==> config.mk <==
export PLATFORM = ihp-sg13g2
export DESIGN_NAME = stream_xfade_bypass
export DESIGN_NICKNAME = d
export VERILOG_FILES = /design/src/rtl/stream_xfade_bypass.sv
export SDC_FILE = /design/constraint.sdc
export NUM_CORES = 2
export LEC_CHECK = 0
export ABC_AREA = 0
export BUFFER_PORTS_ARGS = -buffer_cell sg13g2_buf_2
export CAP_MARGIN = 0
export CORE_MARGIN = 20
export CORE_UTILIZATION = 25
export DETAILED_ROUTE_END_ITERATION = 7
export GPL_ROUTABILITY_DRIVEN = 0
export PLACE_DENSITY = 0.36
export SYNTH_ARGS = -nofsm -noshare
export SYNTH_HDL_FRONTEND = slang
export SYNTH_SLANG_ARGS = --single-unit
==> constraint.sdc <==
create_clock -name clk -period 5.25 [get_ports clk]
set_input_delay 0.2625 -clock clk [delete_from_list [all_inputs] [get_ports clk]]
set_output_delay 0.2625 -clock clk [all_outputs]
set_load 0.03 [all_outputs]
==> src/rtl/stream_xfade_bypass.sv <==
// rtl/stream_xfade_bypass.sv - click-free dry/wet crossfading bypass around a 1:1 sample sub-chain
// Forks samples to the sub-chain and a dry FIFO, re-joins them and mixes with a per-frame ramped weight.
module stream_xfade_bypass #(
  parameter int G_DWIDTH          = 24,
  parameter int G_CHANNELS        = 1,
  parameter int G_XFADE_LOG2      = 6,
  parameter int G_FIFO_DEPTH_LOG2 = 5
) (
  input  logic                         clk,
  input  logic                         reset,
  input  logic                         enable,
  input  logic                         bypass,
  input  logic signed [G_DWIDTH-1:0]   din,
  input  logic                         din_valid,
  output logic                         din_ready,
  output logic signed [G_DWIDTH-1:0]   wet_dout,
  output logic                         wet_dout_valid,
  input  logic                         wet_dout_ready,
  input  logic signed [G_DWIDTH-1:0]   wet_din,
  input  logic                         wet_din_valid,
  output logic                         wet_din_ready,
  output logic signed [G_DWIDTH-1:0]   dout,
  output logic                         dout_valid,
  input  logic                         dout_ready,
  output logic                         xfade_busy,
  output logic [G_FIFO_DEPTH_LOG2:0]   dry_fifo_count
);

  localparam int AW    = G_FIFO_DEPTH_LOG2;
  localparam int DEPTH = 2 ** AW;
  localparam int GW    = G_XFADE_LOG2 + 1;
  localparam int PW    = G_DWIDTH + G_XFADE_LOG2 + 1;
  localparam int SW    = PW + 1;
  localparam int CW    = (G_CHANNELS > 1) ? $clog2(G_CHANNELS) : 1;
  localparam logic [GW-1:0] G_FULL   = {1'b1, {G_XFADE_LOG2{1'b0}}};
  localparam logic [AW:0]   CNT_FULL = {1'b1, {AW{1'b0}}};
  localparam logic [CW-1:0] CH_LAST  = CW'(G_CHANNELS - 1);

  typedef enum logic [1:0] {ST_DRY, ST_RAMP_UP, ST_WET, ST_RAMP_DOWN} state_t;

  logic                       rst;
  logic signed [G_DWIDTH-1:0] mem_q [DEPTH];
  logic [AW-1:0]              wr_ptr_q, rd_ptr_q;
  logic [AW:0]                cnt_q;
  logic                       fifo_full, fifo_empty, push, pop;
  logic signed [G_DWIDTH-1:0] dry;
  state_t                     state_q, state_d;
  logic [GW-1:0]              g_q, g_d, g_mix;
  logic [CW-1:0]              ch_q, ch_d;
  logic                       frame_start;
  logic signed [G_DWIDTH-1:0] dout_q;
  logic                       dout_valid_q, dout_valid_d;
  logic signed [PW-1:0]       wet_x, dry_x, gw_x, gd_x, prod_w, prod_d;
  logic signed [SW-1:0]       sum;
  logic signed [G_DWIDTH-1:0] mix_val;

  assign rst        = reset || !enable;
  assign fifo_full  = (cnt_q == CNT_FULL);
  assign fifo_empty = (cnt_q == '0);

  // Fork: the sub-chain only sees a sample when the dry copy has room too.
  assign wet_dout       = din;
  assign wet_dout_valid = din_valid && !fifo_full;
  assign din_ready      = wet_dout_ready && !fifo_full;
  assign push           = din_valid && din_ready;

  assign wet_din_ready = !fifo_empty && (!dout_valid_q || dout_ready);
  assign pop           = wet_din_valid && wet_din_ready;
  assign dry           = mem_q[rd_ptr_q];

  always_ff @(posedge clk) begin
    if (push) mem_q[wr_ptr_q] <= din;
  end

  always_ff @(posedge clk) begin
    if (rst) begin
      wr_ptr_q <= '0;
      rd_ptr_q <= '0;
      cnt_q    <= '0;
    end else begin
      if (push) wr_ptr_q <= wr_ptr_q + 1'b1;
      if (pop)  rd_ptr_q <= rd_ptr_q + 1'b1;
      case ({push, pop})
        2'b10:   cnt_q <= cnt_q + 1'b1;
        2'b01:   cnt_q <= cnt_q - 1'b1;
        default: cnt_q <= cnt_q;
      endcase
    end
  end

  // Weight steps at each channel-0 load so the whole frame, including its first one, uses the new g.
  always_comb begin
    state_d     = state_q;
    g_d         = g_q;
    g_mix       = g_q;
    ch_d        = ch_q;
    frame_start = pop && (ch_q == '0);
    if (pop) ch_d = (ch_q == CH_LAST) ? '0 : ch_q + 1'b1;
    if (frame_start) begin
      case (state_q)
        ST_DRY:       if (!bypass) state_d = ST_RAMP_UP;
        ST_RAMP_UP:   if (bypass)  state_d = ST_RAMP_DOWN;
        ST_WET:       if (bypass)  state_d = ST_RAMP_DOWN;
        ST_RAMP_DOWN: if (!bypass) state_d = ST_RAMP_UP;
        default:      state_d = ST_DRY;
      endcase
      if (state_d == ST_RAMP_UP)        g_d = g_q + 1'b1;
      else if (state_d == ST_RAMP_DOWN) g_d = g_q - 1'b1;
      if (g_d == G_FULL)  state_d = ST_WET;
      else if (g_d == '0) state_d = ST_DRY;
      g_mix = g_d;
    end
  end

  always_ff @(posedge clk) begin
    if (rst) begin
      state_q <= bypass ? ST_DRY : ST_WET;
      g_q     <= bypass ? '0 : G_FULL;
      ch_q    <= '0;
    end else begin
      state_q <= state_d;
      g_q     <= g_d;
      ch_q    <= ch_d;
    end
  end

  // Weights sum to N, so the shifted sum always fits the sample width.
  assign wet_x   = PW'(wet_din);
  assign dry_x   = PW'(dry);
  assign gw_x    = $signed(PW'(g_mix));
  assign gd_x    = $signed(PW'(G_FULL - g_mix));
  assign prod_w  = wet_x * gw_x;
  assign prod_d  = dry_x * gd_x;
  assign sum     = SW'(prod_w) + SW'(prod_d);
  assign mix_val = G_DWIDTH'(sum >>> G_XFADE_LOG2);

  assign dout_valid_d = pop ? 1'b1 : (dout_ready ? 1'b0 : dout_valid_q);

  always_ff @(posedge clk) begin
    if (rst) begin
      dout_q       <= '0;
      dout_valid_q <= 1'b0;
    end else begin
      if (pop) dout_q <= mix_val;
      dout_valid_q <= dout_valid_d;
    end
  end

  assign dout           = dout_q;
  assign dout_valid     = dout_valid_q;
  assign xfade_busy     = (state_q == ST_RAMP_UP) || (state_q == ST_RAMP_DOWN);
  assign dry_fifo_count = cnt_q;

endmodule

==> impl_metrics.yaml <==
synthesis:
  synthSimpleGateAreaFrac: 0.137
  synth_comb_area_leader: "multiplexers"
  synth-seq-cells: 823
  synth_area_sq_um: 103000
  ys_seq_area_frac: 0.392
  yosys_most_used_dff: "dfrbpq_1"
  synthMuxAreaShare: 0.226
  synth_warnings: 1
  syn_area_per_cell_sq_um: 17.4
  netlist_instances: 5902
  synth_cell_types: 39
  synth-xor-area-share: 0.0872
  synth_compound_area_frac: 0.0878
layout:
  layout-drive-gt1-share: 0.0986
  final_nets: 8304
  syn2layout_area_growth_pct: 23.5
  nFillCells: 26900
route:
  highest_layer: "Metal5"
  vias_per_cell: 5.71
  route.detailed.drc: 0
  dr.pass1.iters: 5
  wl_metal2_um: 146000
  wl_metal3_um: 132000
  drt-total-wl_um: 283000
  vias: 47200
  drtAntennaViolNets: 0
  drt-initial-drc-count: 1920
  wl_metal4_um: 4980
  avgRoutedWirePerCell_um: 34.3
global_route:
  overflow: 0
  grt_max_degree: 17
  grt_pass1_wl_um: 402000
  antenna_found_initial: 4
  grt_usage: 0.0768
  grt_pass1_vias: 49500
run_status:
  failed_checks: "max-fanout violations, negative setup slack"
  status: "complete, but fails checks"
clock_tree:
  clock_sinks: 823
  root_buffer: "buf_16"
  insertion_delay_ps: 410
  h-tree-depth: 4
  cts_buffers: 121
  cts_tree: "built"
  path_clk_slew_ps: 30
  cts_buffer_depth: 3
sta:
  period_needed_ps: 5610
  hold_violations: 0
  drv_fanout: 1
  slew_viol_final: 0
  worst-slew-pin-transition_ps: 1280
  relSlewSlack: 0.489
  setup_ws_ps: -361
  setup_viol: 11
  post-route-period-util: 1.07
  rsz0062_at_grt: "yes"
  final.setup.tns_ps: -2630
  whs_ps: 121
  fmax_mhz: 178
  finClkSkew_ps: 33.5
worst_setup_path:
  crit_fanout: 5
  r2r-end: "dout[16]$_SDFFE_PP0P_"
  cpMostUsedCell: "buf_1"
  cp_slowest_cell: "nor4_2"
  cpPeakStageDelay_ps: 230
  r2r-start: "dry_fifo_count[1]$_SDFFE_PP0P_"
  required_ps: 5510
  worstSetupStartpoint: "dry_fifo_count[1]$_SDFFE_PP0P_"
  crit_arrival_ps: 5880
  crit_family: "buffers and inverters"
  cp-start-kind: "register"
  crit_type: "reg2reg"
  worst-path-buf-inv: 17
  r2r_cells: 45
  endpoint_kind: "register"
  regToRegSetupSlack_ps: -360
floorplan:
  coreArea_sq_um: 407000
  die_height_um: 681
  start_util: 0.253
  tap_cells: 0
  core.rowCount: 168
  fp.dieW_um: 681
  die_area_sq_um: 464000
  ioPinCount: 115
hold_path:
  hold_end: "mem_q[28][1]$_DFFE_PP_"
  hp-class: "in2reg"
  holdPathStages: 2
  holdCritStartpoint: "din[1]"
placement:
  dpl_worst_slack_ps: -723
  dp_hpwl_um: 223000
  portBuffers: 114
pwr:
  p_leak_nw: 18100
  power_density_nw_per_um2: 199
  peakVddDrop_uv: 9610
  power.total_mw: 25.2
job:
  cap_violations: 0
[sequential cells by signal, indices dropped and copies added, names as in the netlist, named ones only]
name and cells:
mem_q 768, dout 24, dout_valid 1, rd_ptr_q 5
g_q 7, wr_ptr_q 5, state_q 2, dry_fifo_count 6
[layout by cell type, fill, tap and decap left out, drive strengths merged, types with 18 or more instances in the layout]
| master | netlist | final |
|---|---|---|
| mux4 | 169 | 169 |
| nor2b | 65 | 65 |
| a21oi | 311 | 311 |
| mux2 | 923 | 923 |
| buf | 712 | 2230 |
| nand2 | 515 | 515 |
| or3 | 25 | 25 |
| nor4 | 38 | 38 |
| a221oi | 61 | 61 |
| nand4 | 40 | 40 |
| a22oi | 95 | 95 |
| dfrbpq | 823 | 823 |
| and4 | 18 | 18 |
| nand2b | 88 | 88 |
| and2 | 109 | 109 |
| nor2 | 435 | 435 |
| nor3 | 101 | 101 |
| a21o | 91 | 91 |
| and3 | 28 | 28 |
| o21ai | 341 | 341 |
| nand3 | 112 | 112 |
| tiehi | 1 | 823 |
| xnor2 | 468 | 468 |
| or2 | 64 | 64 |
| xor2 | 149 | 149 |
| inv | 92 | 96 |
[power by group]
| part | internal (mW) | switching (mW) |
|---|---|---|
| clock | 3.57 | 2.04 |
| sequential | 8.66 | 0.0419 |
| combinational | 5.19 | 5.72 |
| total | 17.4 | 7.81 |
[how the worst max path moves through the flow]
stage	endpoint	slack, ps	cells past startpoint
after floorplan	dout[20]$_SDFFE_PP0P_	340	42
after global placement	dout[23]$_SDFFE_PP0P_	-700	41
after detailed placement	dout[23]$_SDFFE_PP0P_	-720	41
after CTS	dout[23]$_SDFFE_PP0P_	-290	40
after global routing	dout[23]$_SDFFE_PP0P_	-760	40
final	dout[16]$_SDFFE_PP0P_	-360	45
[routing by layer]
layer	up-vias	track usage
Metal1	25000	-
Metal2	21500	0.178
Metal3	616	0.132
Metal4	6	0.00134
Metal5	-	0
[metrics by stage]
step | util | cells | instance area [sq um]
floorplan | - | 6724 | 109000
global placement | 0.291 | 7905 | 118000
detailed placement | 0.291 | 7905 | 118000
CTS | 0.310 | 8201 | 126000
global route | 0.312 | 8258 | 127000
finish | 0.312 | 8260 | 127000
[what timing repair did]
action | CTS | global route
hold endpoints to repair | 30 | 0
gates resized for setup | 100 | 86
setup endpoints to repair | 14 | 17
pin swaps | 142 | 135
hold buffers | 12 | 0
setup buffers | 157 | 94
[logic make-up (layout without fill, tap and decap cells)]
family | count (synthesis) | in the layout
XOR/XNOR | 617 | 617
AO/OA/AOI/OAI | 899 | 899
buffers and inverters | 804 | 2338
multiplexers | 1092 | 1092
AND/OR/NAND/NOR | 1666 | 1666
other | 1 | 825
flip-flops | 823 | 823
[worst register-to-register path, delay by kind of cell, from the launching register on]
| kind | cells | stage delay [ps] |
|---|---|---|
| buffers and inverters | 17 | 1700 |
| and+or+nand+nor | 13 | 1590 |
| AOI/OAI and AO/OA | 8 | 1090 |
| xor gates and xnor gates | 7 | 890 |
| DFF | 1 | 200 |
[cell usage after synthesis (18+ instances only)]
cell	instances	area, sq um
mux2_1	923	16700
inv_1	86	468
a221oi_1	61	885
dfrbpq_1	823	40300
a21oi_1	304	2760
and2_1	109	989
buf_1	462	3350
xnor2_1	468	6790
a22oi_1	95	1030
nand4_1	40	435
buf_4	92	1340
or2_1	64	581
nor3_1	96	871
o21ai_1	341	3090
buf_2	123	1120
or3_1	25	318
nor4_1	30	327
nand3_1	112	1020
mux4_1	169	6440
xor2_1	149	2160
nand2b_1	88	798
and3_1	27	343
buf_8	35	826
nor2b_1	61	553
nand2_1	512	3720
and4_1	18	261
a21o_1	91	1160
nor2_1	431	3130
[final cells by class]
class | instances | area (sq um) | share of cell area
clock inverters | 4 | 30.8 | 0.000243
inverters | 92 | 515 | 0.00406
repair buffers | 2113 | 18500 | 0.146
tie cells | 823 | 5970 | 0.0471
flip-flops and latches | 823 | 40300 | 0.318
clock buffers | 129 | 5850 | 0.0461
diodes | 2 | 10.9 | 0.0000858
multi-input cells | 4274 | 55700 | 0.439
(Power assumes the default switching activity.)
